`src/rtl/mc14500_seq.sv`:
```
// rtl/mc14500_seq.sv - mc14500 program sequencer: PC, ROM fetch, CALL/RETURN stack.
// Optional FLGF halt is enabled by defining MC14500_SEQ_FLGF_HALT_EN.
module mc14500_seq #(
  parameter int ADDR_W    = 8,
  parameter int STK_DEPTH = 4,
  parameter int RESET_VEC = 0
) (
  input  logic                          clk,
  input  logic                          rst,
  input  logic                          run,
  output logic [ADDR_W-1:0]             prog_addr,
  input  logic [ADDR_W+3:0]             prog_data,
  output logic [3:0]                    icu_instr,
  output logic [ADDR_W-1:0]             icu_operand,
  output logic                          icu_valid,
  input  logic                          jmp,
  input  logic                          rtn,
  input  logic                          flg0,
  input  logic                          flgf,
  output logic [$clog2(STK_DEPTH+1)-1:0] sp,
  output logic                          stk_ovf,
  output logic                          stk_unf,
  output logic                          halted
);

  localparam int SP_W = $clog2(STK_DEPTH + 1);
  localparam logic [SP_W-1:0]   SP_FULL = SP_W'(STK_DEPTH);
  localparam logic [ADDR_W-1:0] PC_RST  = ADDR_W'(RESET_VEC);

`ifdef MC14500_SEQ_FLGF_HALT_EN
  typedef enum logic [1:0] {S_IDLE, S_FETCH, S_EXEC, S_HALT} state_t;
`else
  typedef enum logic [1:0] {S_IDLE, S_FETCH, S_EXEC} state_t;
`endif

  state_t            state, state_nxt;
  logic [ADDR_W-1:0] pc, pc_nxt, pc_inc, top;
  logic [ADDR_W-1:0] stk [STK_DEPTH];
  logic              push, pop, ovf_set, unf_set, load;

  assign pc_inc = pc + ADDR_W'(1);

  always_comb begin
    top = '0;
    for (int i = 0; i < STK_DEPTH; i++)
      if (sp == SP_W'(i + 1)) top = stk[i];
  end

  always_comb begin
    state_nxt = state;
    pc_nxt    = pc;
    push      = 1'b0;
    pop       = 1'b0;
    ovf_set   = 1'b0;
    unf_set   = 1'b0;
    load      = 1'b0;
    case (state)
      S_IDLE: if (run) state_nxt = S_FETCH;
      S_FETCH: begin
        load      = 1'b1;
        state_nxt = S_EXEC;
      end
      S_EXEC: begin
        // jmp takes priority over rtn; a dropped push still takes the jump
        if (jmp) begin
          pc_nxt = icu_operand;
          if (flg0) begin
            if (sp == SP_FULL) ovf_set = 1'b1;
            else               push    = 1'b1;
          end
        end else if (rtn) begin
          if (sp == '0) begin
            unf_set = 1'b1;
            pc_nxt  = pc_inc;
          end else begin
            pop    = 1'b1;
            pc_nxt = top;
          end
        end else begin
          pc_nxt = pc_inc;
        end
        state_nxt = run ? S_FETCH : S_IDLE;
`ifdef MC14500_SEQ_FLGF_HALT_EN
        if (flgf) state_nxt = S_HALT;
`endif
      end
      default: state_nxt = state;
    endcase
  end

  always_ff @(posedge clk or posedge rst) begin
    if (rst) begin
      state       <= S_IDLE;
      pc          <= PC_RST;
      icu_instr   <= '0;
      icu_operand <= '0;
      sp          <= '0;
      stk_ovf     <= 1'b0;
      stk_unf     <= 1'b0;
      for (int i = 0; i < STK_DEPTH; i++) stk[i] <= '0;
    end else begin
      state <= state_nxt;
      pc    <= pc_nxt;
      if (load) begin
        icu_instr   <= prog_data[ADDR_W+3:ADDR_W];
        icu_operand <= prog_data[ADDR_W-1:0];
      end
      for (int i = 0; i < STK_DEPTH; i++)
        if (push && sp == SP_W'(i)) stk[i] <= pc_inc;
      if (push) sp <= sp + SP_W'(1);
      if (pop)  sp <= sp - SP_W'(1);
      if (ovf_set) stk_ovf <= 1'b1;
      if (unf_set) stk_unf <= 1'b1;
    end
  end

  // During EXEC the ROM is addressed with the next PC so its word is ready by the next FETCH edge
  assign prog_addr = (state == S_EXEC) ? pc_nxt : pc;
  assign icu_valid = (state == S_EXEC);

`ifdef MC14500_SEQ_FLGF_HALT_EN
  assign halted = (state == S_HALT);
`else
  logic flgf_unused;
  assign flgf_unused = flgf;
  assign halted      = 1'b0;
`endif

endmodule

```
`config.mk`:
```
export PLATFORM = ihp-sg13g2
export DESIGN_NAME = mc14500_seq
export DESIGN_NICKNAME = d
export VERILOG_FILES = /design/src/rtl/mc14500_seq.sv
export SDC_FILE = /design/constraint.sdc
export NUM_CORES = 1
export LEC_CHECK = 0
export ABC_AREA = 1
export BUFFER_PORTS_ARGS = -buffer_cell sg13g2_buf_2
export CORE_MARGIN = 25
export CORE_UTILIZATION = 35
export CTS_CLUSTER_SIZE = 5
export DETAILED_ROUTE_END_ITERATION = 6
export PLACE_DENSITY = 0.58
export SYNTH_ARGS = -nofsm -noshare
export SYNTH_HDL_FRONTEND = slang
export SYNTH_SLANG_ARGS = --single-unit
export TNS_END_PERCENT = 5
```
`constraint.sdc`:
```
create_clock -name clk -period 1.5 [get_ports clk]
set_input_delay 0.15 -clock clk [delete_from_list [all_inputs] [get_ports clk]]
set_output_delay 0.15 -clock clk [all_outputs]
set_load 0.02 [all_outputs]
```
==> Yosys cells after proc, flatten, opt, wreduce, memory -nomap -nowiden <==
Index checks and enable logic that the tools add are counted.
{ "totals": {"regBits": 59, "latchBits": 0, "ramBits": 0, "romBits": 0, "output_inout_bits": 27, "memories": 0} }
{ "classes": {"add_sub_neg": 3, "mul": 0, "div": 0, "order_cmp": 0, "eq_ne": 7, "shifts": 0, "muxes": 31, "bitwise_logic": 0, "reduce_logical": 9} }
{ "ops": {"columns": ["operator", "count"], "rows": [
  ["8-bit 2-to-1 mux", 9],
  ["1-bit 2-to-1 mux", 18],
  ["8-bit by 1-bit adder with 8-bit output (second input constant)", 1],
  ["3-bit by 2-bit equality test with 1-bit output (second input constant)", 2],
  ["3-bit 2-to-1 mux", 2],
  ["2-bit case mux with 3 select lines", 1],
  ["1-bit logical AND", 4],
  ["3-bit by 1-bit adder with 3-bit output (second input constant)", 1],
  ["3-bit by 1-bit equality test with 1-bit output (second input constant)", 1],
  ["3-bit equality test (second input constant)", 1],
  ["3-bit zero test", 1],
  ["3-bit nonzero test", 1],
  ["3-bit by 1-bit subtractor with 3-bit output (second input constant)", 1],
  ["2-bit by 1-bit equality test with 1-bit output (second input constant)", 1],
  ["2-bit equality test (second input constant)", 1],
  ["2-bit zero test", 1],
  ["2-bit 2-to-1 mux", 1],
  ["2-bit != test (second input constant)", 1],
  ["2-bit AND reduction", 1],
  ["2-bit nonzero test", 1]
]} }

==> Longest topological paths before layout <==
Gate-level depths: netlist of the first run.
{ "logic_depth": {"ltp_word": 10, "ltp_mapped": 10, "ltp_nobuf": 9} }

==> Worst setup path after synthesis of the first run <==
Ideal clock, no wire load.
{ "synth_path": {"path_type": "reg2reg", "from": "reg sp[0]", "to": "reg pc[3]", "setup_time_ns": 0.189, "t_arrival_ns": 1.007, "path_slack_ns": 0.304, "path_stages_with_launch": 7, "path_cell_list": "dfrbpq_1 -> nor2_1 -> nand2_1 -> nand2_1 -> a21oi_1 -> nor2b_1 -> o21ai_1"} }
{ "synth_via": {"elab_chain_cells": 9, "elab_cells_between_ends": 13} }
{ "synth_rtl": {"columns": ["item", "line", "text"], "rows": [
  ["start, declared", "20", "output logic [$clog2(STK_DEPTH+1)-1:0] sp,"],
  ["start signal, assigned", "110", "if (push) sp <= sp + SP_W'(1);"],
  ["start signal, assigned", "111", "if (pop) sp <= sp - SP_W'(1);"],
  ["3-bit by 1-bit equality test with 1-bit output", "46", "if (sp == SP_W'(i + 1)) top = stk[i];"],
  ["8-bit 2-to-1 mux (4 in a row)", "46", null],
  ["8-bit 2-to-1 mux *", "72", "if (sp == '0) begin"],
  ["8-bit 2-to-1 mux *", "71", "end else if (rtn) begin"],
  ["8-bit 2-to-1 mux *", "65", "if (jmp) begin"],
  ["8-bit 2-to-1 mux *", "57", "case (state)"],
  ["end signal, assigned", "103", "pc <= pc_nxt;"],
  ["end, declared", "37", "logic [ADDR_W-1:0] pc, pc_nxt, pc_inc, top;"]
]} }
Every way passes the cells marked *; elsewhere a longest branch is shown, timed or not.
A chain may end at the register's enable or synchronous reset.

==> Worst setup path in the final report of the first run <==
{ "layout_path": {"from": "reg sp[1]", "to": "out prog_addr[6]"} }
{ "layout_via": {"elab_chain_cells": 10, "elab_cells_between_ends": 14} }
{ "layout_rtl": {"columns": ["item", "line", "text"], "rows": [
  ["3-bit by 1-bit equality test with 1-bit output", "46", null],
  ["8-bit 2-to-1 mux (4 in a row)", "46", null],
  ["8-bit 2-to-1 mux *", "72", null],
  ["8-bit 2-to-1 mux *", "71", null],
  ["8-bit 2-to-1 mux *", "65", null],
  ["8-bit 2-to-1 mux *", "57", null],
  ["8-bit 2-to-1 mux *", "118", "assign prog_addr = (state == S_EXEC) ? pc_nxt : pc;"],
  ["end, declared", "11", "output logic [ADDR_W-1:0] prog_addr,"]
]} }
Marks and branches as above.

==> results of run 1 <==
final cells by class:
type | count | share of cell area, %
Clock buffer | 17 | 6.04
Clock inverter | 5 | 0.420
Timing Repair Buffer | 100 | 15.7
Multi-Input combinational cell | 192 | 30.4
Inverter | 27 | 2.55
Tie cell | 1 | 0.112
Sequential cell | 59 | 44.7
cells by family after synthesis:
| group | count (synthesis) | share of synthesized area, % |
|---|---|---|
| compound gates | 66 | 12.2 |
| xor+xnor | 6 | 1.72 |
| buf+inv | 36 | 4.93 |
| flops | 59 | 57.0 |
| mux | 23 | 8.22 |
| other cells | 1 | 0.143 |
| simple gates | 97 | 15.8 |
sequential cells by signal (all words and copies together), names as in the netlist:
register     count
stk             32
icu_operand      8
pc               8
icu_instr        4
sp               3
state            2
stk_ovf          1
stk_unf          1
report_power, final:
group          switching, uW  internal, uW  total [uW]
Combinational           1160           964        2120
Sequential               290          3120        3410
Clock                    454           812        1270
per-stage QoR:
step	setup WS [ps]	hold slack [ps]	std cells	setup TNS, ps
6_report	-16.5	152	401	-27.3
5_1_grt	-162	153	401	-1150
4_1_cts	-19.2	2.07	397	-91.2
3_5_place_dp	176	227	352	0
3_3_place_gp	183	222	352	0
2_1_floorplan	107	249	288	0
worst max path at each step:
stage,endpoint,depth (start not counted),startpoint,slack (ps)
after CTS,prog_addr[3],9,sp[1],-20
final,prog_addr[6],11,sp[1],-20
after global routing,prog_addr[5],10,pc[2],-160
after detailed placement,prog_addr[6],10,sp[1],180
after global placement,prog_addr[4],10,sp[1],180
after floorplan,icu_instr[0],1,rst,110
timing repair:
item,4_1_cts,5_1_grt
pin swaps,11,1
setup buffers,13,1
endpoints found under the setup margin,8,8
resized for setup,23,7
hold endpoints to repair,10,3
hold buffers,10,3
synth_stat cells (all sizes together):
master	count	area share, %
tielo	1	0.14
mux2	23	8.2
nand2	47	6.8
nor3	5	1.5
a21oi	31	5.5
nand4	3	0.64
dfrbpq	59	57
and2	2	0.36
inv	27	3.1
a21o	1	0.25
nor2b	3	0.54
o21ai	24	4.3
nand2b	4	0.72
a22oi	10	2.1
xor2	2	0.57
nand3	6	1.1
buf	9	1.9
xnor2	4	1.1
nor2	27	4.2
metal layers:
layer | track usage (%) | part of all wire (%) | up-vias
Metal3 | 7.82 | 43 | 27
Metal2 | 12.8 | 55 | 1023
Metal5 | 0 | 0 | -
Metal4 | 0 | 1.8 | 0
Metal1 | - | - | 1240
critical path, cell delays in order, from the launching register on:
cell and delay [ps]:
dfrbpq_2 220, buf_1 90, nor2_2 50, nand2_2 50, inv_4 60, nand2_1 40
nand4_1 130, a21oi_1 120, nand2_2 60, nand2b_1 60, nand2_2 70, buf_8 90
==> results.cfg, run 1 <==
[sta]
drv_fanout = 1
finalClockSkew_ps = 3.19
final_max_slew_viol_count = 0
finalSetupViolations = 2
min_period_ps = 1520
hold_violations = 0
max_freq_mhz = 659
timing.final.ws_setup_ps = -16.5
tightest_slew_ps = 275
fin_crit_sh_pct = 101
rsz0062_at_grt = yes
relSlewSlack_pct = 89.0

[min_path]
hold_class = input pin to async pin

[layout]
nFillCells = 837
final_common_cell = dfrbpq_1
drive_above_1_share_pct = 26.4
antenna_cells = 0
multi_input_area_um2 = 1970
utilization_pct = 46.3
syn_to_final_growth_pct = 27.8
final_cell_mix = dfrbpq_1, buf_2, nand2_1, buf_1, a21oi_1
post-route-cell-area_um2 = 6490
nets = 417
seqCellArea_um2 = 2900

[detailed_routing]
wl_per_cell_um = 25.2
viasPerCell = 5.71
metal2_length_um = 5570
drt_iter0_drc = 83
vias = 2290
antenna_left = 0
drt_pass1_iterations = 4
routed_wl_um = 10100
drcViolationCount = 0
wl_metal4_um = 178
dr_wl_metal3_um = 4340

[worst_setup_path]
cp.required_ps = 1350
critical_path.max_fanout = 8
reg2reg_from = state[1]
rrSetupSlack_ps = 210
worst_ep_arrival_time_ps = 1370
reg2reg_to = sp[2]
worstSetupPathType = flop to output pin
reg2reg_depth = 9
worstSetupEndpointType = output pin
start_kind = flop

[placement]
hpwl_um = 7460
placed_cell_area_um2 = 5600
io_buffers = 43
gp_congestion = 0.502

[clock_tree]
htreeDepth = 4
cts_tree = built
clockBufferDepth = 2
cts_root_buffer = buf_4
cts_num_sinks = 59
clk_latency_ps = 330
cts_buffers = 17
clk_pin_slew_worst_paths_ps = 30

[floorplanning]
coreArea_um2 = 14000
die_y_um = 170
taps = 0
chipWidth_um = 170
io_pins = 46
rows = 31
initial_utilization_pct = 36.2
dieArea_um2 = 29000

[logic_synthesis]
yosysSeqAreaShare_pct = 57.0
ys_warn_count = 1
synthDistinctLibCells = 27
syn-mean-instance-area_um2 = 17.6
synth-seq-cells = 59
synth_area_um2 = 5070
syn_inst = 288
synthesis.nets = 307

[pwr]
ir_worst_vdd_mv = 9.59
power_leakage_uw = 0.510
powerDensity_nw_per_um2 = 1050
power_uw = 6790

[status]
violations = fanout limit, setup timing
status = finished, violations left

[flow_run]
drv_cap = 0

[global_routing]
grt_pass1_vias = 2361
antenna_found_initial = 0
grt_max_degree = 17
grt_overflow_total = 0
grt_pass1_wl_um = 15800
grt_usage_pct = 5.01
(Power assumes the default switching activity.)
==> inputs of run 2 (changes only) <==
--- a/config.mk
+++ b/config.mk
@@ -11,7 +11,9 @@
 export CORE_UTILIZATION = 35
 export CTS_CLUSTER_SIZE = 5
 export DETAILED_ROUTE_END_ITERATION = 6
+export GPL_ROUTABILITY_DRIVEN = 0
 export PLACE_DENSITY = 0.58
+export SETUP_SLACK_MARGIN = 0.2
 export SYNTH_ARGS = -nofsm -noshare
 export SYNTH_HDL_FRONTEND = slang
 export SYNTH_SLANG_ARGS = --single-unit
==> results.cfg, run 2 (synthesized netlist as in run 1, its figures left out) <==
[worst_setup_path]
start_kind = flop
worstSetupEndpointType = output pin
endpoint = prog_addr[0]
crit_start = sp[0]
worst_ep_arrival_time_ps = 1370
reg2reg_to = stk[5]
rrSetupSlack_ps = 310
worstSetupPathType = flop to output pin
reg2reg_from = state[1]
cp.required_ps = 1350
critical_path.max_fanout = 6
reg2reg_depth = 8

[global_routing]
antenna_found_initial = 0
grt_max_degree = 17
grt_pass1_wl_um = 15500
grt_pass1_vias = 2423
grt_overflow_total = 0
grt_usage_pct = 4.89

[clock_tree]
clockBufferDepth = 2
cts_root_buffer = buf_4
clk_pin_slew_worst_paths_ps = 30
cts_tree = built
htreeDepth = 4
cts_buffers = 17
clk_latency_ps = 330
cts_num_sinks = 59

[layout]
final_cell_mix = dfrbpq_1, buf_2, nand2_1, buf_1, a21oi_1
syn_to_final_growth_pct = 27.5
fin_cells = 400
multi_input_area_um2 = 1970
final_common_cell = dfrbpq_1
nFillCells = 849
largestRegisters = stk x32, icu_operand x8, pc x8
drive_above_1_share_pct = 25.5
nets = 416
regMostFlops = stk
largest_reg_flops = 32
seqCellArea_um2 = 2900
antenna_cells = 0

[floorplanning]
coreArea_um2 = 14000
dieArea_um2 = 29000
io_pins = 46
die_y_um = 170
chipWidth_um = 170
rows = 31
initial_utilization_pct = 36.2
taps = 0

[detailed_routing]
viasPerCell = 5.62
dr_wl_metal3_um = 4560
vias = 2246
wl_metal4_um = 28
wl_per_cell_um = 25.1
routed_wl_um = 10100
drt_iter0_drc = 89
antenna_left = 0
drt_pass1_iterations = 4
metal2_length_um = 5470
drcViolationCount = 0

[sta]
fin_crit_sh_pct = 102
relSlewSlack_pct = 88.6
drv_fanout = 1
whs_ps = 173
final_max_slew_viol_count = 0
finalClockSkew_ps = 5.79
hold_violations = 0
max_freq_mhz = 656
rsz0062_at_grt = yes
timing.final.ws_setup_ps = -24.2
finalSetupViolations = 2
min_period_ps = 1520
tightest_slew_ps = 286

[min_path]
worst_hold_startpoint = jmp
hold_class = input pin to flop

[placement]
hpwl_um = 7440
dp_cells = 355
io_buffers = 43

[flow_run]
drv_cap = 0

[status]
status = finished, violations left
violations = fanout limit, setup timing

[pwr]
ir_worst_vdd_mv = 17.6
powerDensity_nw_per_um2 = 1040
power_leakage_uw = 0.510
-- run 2: cell count changes in the layout (fill, tap and decap cells not counted), moves of 2 or more --
cell     delta
nand2_2     -2
buf_1       +2
nand2_1     +2
buf_2       -3
-- run 2: cell type report --
class / count / share of cell area, %
Inverter: 27 / 2.55
Timing Repair Buffer: 99 / 15.6
Clock buffer: 17 / 6.06
Clock inverter: 5 / 0.421
Sequential cell: 59 / 44.8
Tie cell: 1 / 0.112
Multi-Input combinational cell: 192 / 30.4
-- run 2: report_power, final --
part | internal, uW | switching [uW]
combinational | 911 | 1140
clock | 812 | 448
sequential | 3120 | 286
total | 4840 | 1870
-- run 2: worst max-delay path: stages (launching register included) --
cell      delay (ps)
dfrbpq_2         210
nor2_1           140
nand2_1          120
buf_1            140
a21oi_1           90
nor3_1            70
o21ai_1          130
buf_2            140
-- run 2: worst min path at each step --
stage / slack, ps / cells past startpoint / end
final: 170 / 4 / pc[2]
after global routing: 180 / 4 / pc[2]
after CTS: 2 / 2 / icu_instr[3]
after detailed placement: 230 / 0 / state[1]
after global placement: 220 / 0 / state[1]
after floorplan: 250 / 2 / icu_operand[7]
-- run 2: repair_timing --
item	4_1_cts	5_1_grt
pin swaps	10	13
hold buffers	10	3
endpoints found under the hold margin	10	3
setup buffers	7	3
endpoints found under the setup margin	8	16
resized for setup	20	10
-- run 2: layer usage --
layer   vias to the layer above  part of all wire (%)  GRT usage (%)
Metal5                        -                     0              0
Metal2                     1005                    54           11.6
Metal1                     1236                     -              -
Metal3                        5                    45           8.27
Metal4                        0                  0.28         0.0156
-- run 2: stage by stage --
step	setup WS, ps	instance area [um2]	util [%]	setup TNS (ps)	total power, uW
after detailed placement	172	5620	40.1	0	5260
after global routing	-137	6470	46.2	-926	7090
after global placement	189	5620	40.1	0	5240
final	-24.2	6470	46.2	-28.5	6720
after CTS	-25.0	6350	45.3	-109	6700
after floorplan	304	5080	-	0	4580
==> inputs of run 3 (changes only) <==
==> constraint.sdc (replaced) <==
create_clock -name clk -period 1.9 [get_ports clk]
set_input_delay 0.19 -clock clk [delete_from_list [all_inputs] [get_ports clk]]
set_output_delay 0.19 -clock clk [all_outputs]
set_load 0.02 [all_outputs]
==> results.cfg, run 3 (synthesized netlist as in run 1, its figures left out) <==
[status]
status = finished, violations left
violations = fanout limit

[layout]
largestRegisters = stk x32, icu_operand x8, pc x8
final_cell_mix = dfrbpq_1, buf_2, nand2_1, a21oi_1, inv_1
final_common_cell = dfrbpq_1
nFillCells = 872
drive_above_1_share_pct = 22.7
nets = 390
largest_reg_flops = 32
regMostFlops = stk
syn_to_final_growth_pct = 19.1
fin_cells = 374
antenna_cells = 0

[sta]
whs_ps = 27.1
fin_tns_setup_ps = 0
final_max_slew_viol_count = 0
fin_crit_sh_pct = 85.5
max_freq_mhz = 616
min_period_ps = 1620
relSlewSlack_pct = 84.5
drv_fanout = 1
tightest_slew_ps = 388
hold_violations = 0
finalSetupViolations = 0
timing.final.ws_setup_ps = 276
rsz0062_at_grt = yes
finalClockSkew_ps = 4.00

[floorplanning]
chipWidth_um = 170
io_pins = 46
rows = 31
coreArea_um2 = 14000
initial_utilization_pct = 36.2
die_y_um = 170
dieArea_um2 = 29000
taps = 0

[detailed_routing]
drt_iter0_drc = 115
routed_wl_um = 9840
drcViolationCount = 0
viasPerCell = 5.91
drt_pass1_iterations = 4
antenna_left = 0
wl_per_cell_um = 26.3
vias = 2210

[placement]
hpwl_um = 7490
dp_cells = 345
dp_slack_ps = 451
io_buffers = 43

[worst_setup_path]
worst_ep_arrival_time_ps = 1430
critical_path.max_fanout = 8
start_kind = flop
worstSetupEndpointType = output pin
worstSetupPathType = flop to output pin
cp.required_ps = 1710

[global_routing]
grt_use_metal4_pct = 0
antenna_found_initial = 0
grt_usage_pct = 4.83
grt_overflow_total = 0
grt_pass1_vias = 2321
top_usage_layer = Metal2
gr-usage-metal2_pct = 11.6
grt_max_degree = 17
grt_pass1_wl_um = 15200
grt_util_metal3_pct = 8.13

[clock_tree]
cts_num_sinks = 59
clk_latency_ps = 330
cts_tree = built
htreeDepth = 4
clockBufferDepth = 2
clk_pin_slew_worst_paths_ps = 30
cts_buffers = 17
cts_root_buffer = buf_4

[pwr]
power_leakage_uw = 0.528
power_uw = 5140
ir_worst_vdd_mv = 10.0
powerDensity_nw_per_um2 = 851

[min_path]
hold_class = input pin to flop

[flow_run]
drv_cap = 0
-- run 3: cell count changes in the layout (fill, tap and decap cells not counted), sizes merged --
cell         delta
buf            -13
dlygate4sd3    -13
-- run 3: final cells by class --
cell class | instances | area (um2) | area share [%]
Sequential cell | 59 | 2900 | 47.9
Multi-Input combinational cell | 192 | 1940 | 32.1
Timing Repair Buffer | 73 | 621 | 10.3
Clock buffer | 17 | 392 | 6.49
Inverter | 27 | 158 | 2.61
Clock inverter | 5 | 27.2 | 0.450
Tie cell | 1 | 7.26 | 0.120
-- run 3: critical path, stage by stage, from the launching register on --
cell and delay [ps]:
dfrbpq_1 270, nor2_2 80, buf_2 140, nand2_1 50
o21ai_1 60, o21ai_1 140, nand3_1 100, nand2b_1 50
nand2_1 80, buf_2 120
-- run 3: stage by stage --
stage | instance area [um2] | util (%)
2_1_floorplan | 5070 | -
3_3_place_gp | 5540 | 39.5
3_5_place_dp | 5540 | 39.5
4_1_cts | 6020 | 43.0
5_1_grt | 6040 | 43.1
6_report | 6040 | 43.1
-- run 3: worst paths after layout --
check	startpoint	to	slack, ps	depth (start not counted)
max	sp[2]	prog_addr[5]	280	9
min	prog_data[7]	icu_operand[7]	30	3
max reg2reg	state[1]	stk[29]	550	7
min reg2reg	state[0]	state[1]	230	0
max in group asynchronous	rst	pc[0]	1200	4
min in group asynchronous	rst	stk[14]	150	2
-- run 3: timing repair --
item | CTS | global route
setup buffers | 6 | 1
hold buffers | 0 | 0
gates resized for setup | 4 | 6
setup endpoints to repair | 8 | 8
pin swaps | 3 | 1
-- run 3: power by group --
part           internal [uW]  switching [uW]  total [uW]
sequential              2460             231        2690
clock                    640             358         999
combinational            608             844        1450
total                   3710            1430        5140
-- run 3: metal layers --
layer   wire (um)  vias up
Metal5          0        -
Metal4        112        0
Metal3       4510       28
Metal2       5220     1000
Metal1          -     1182
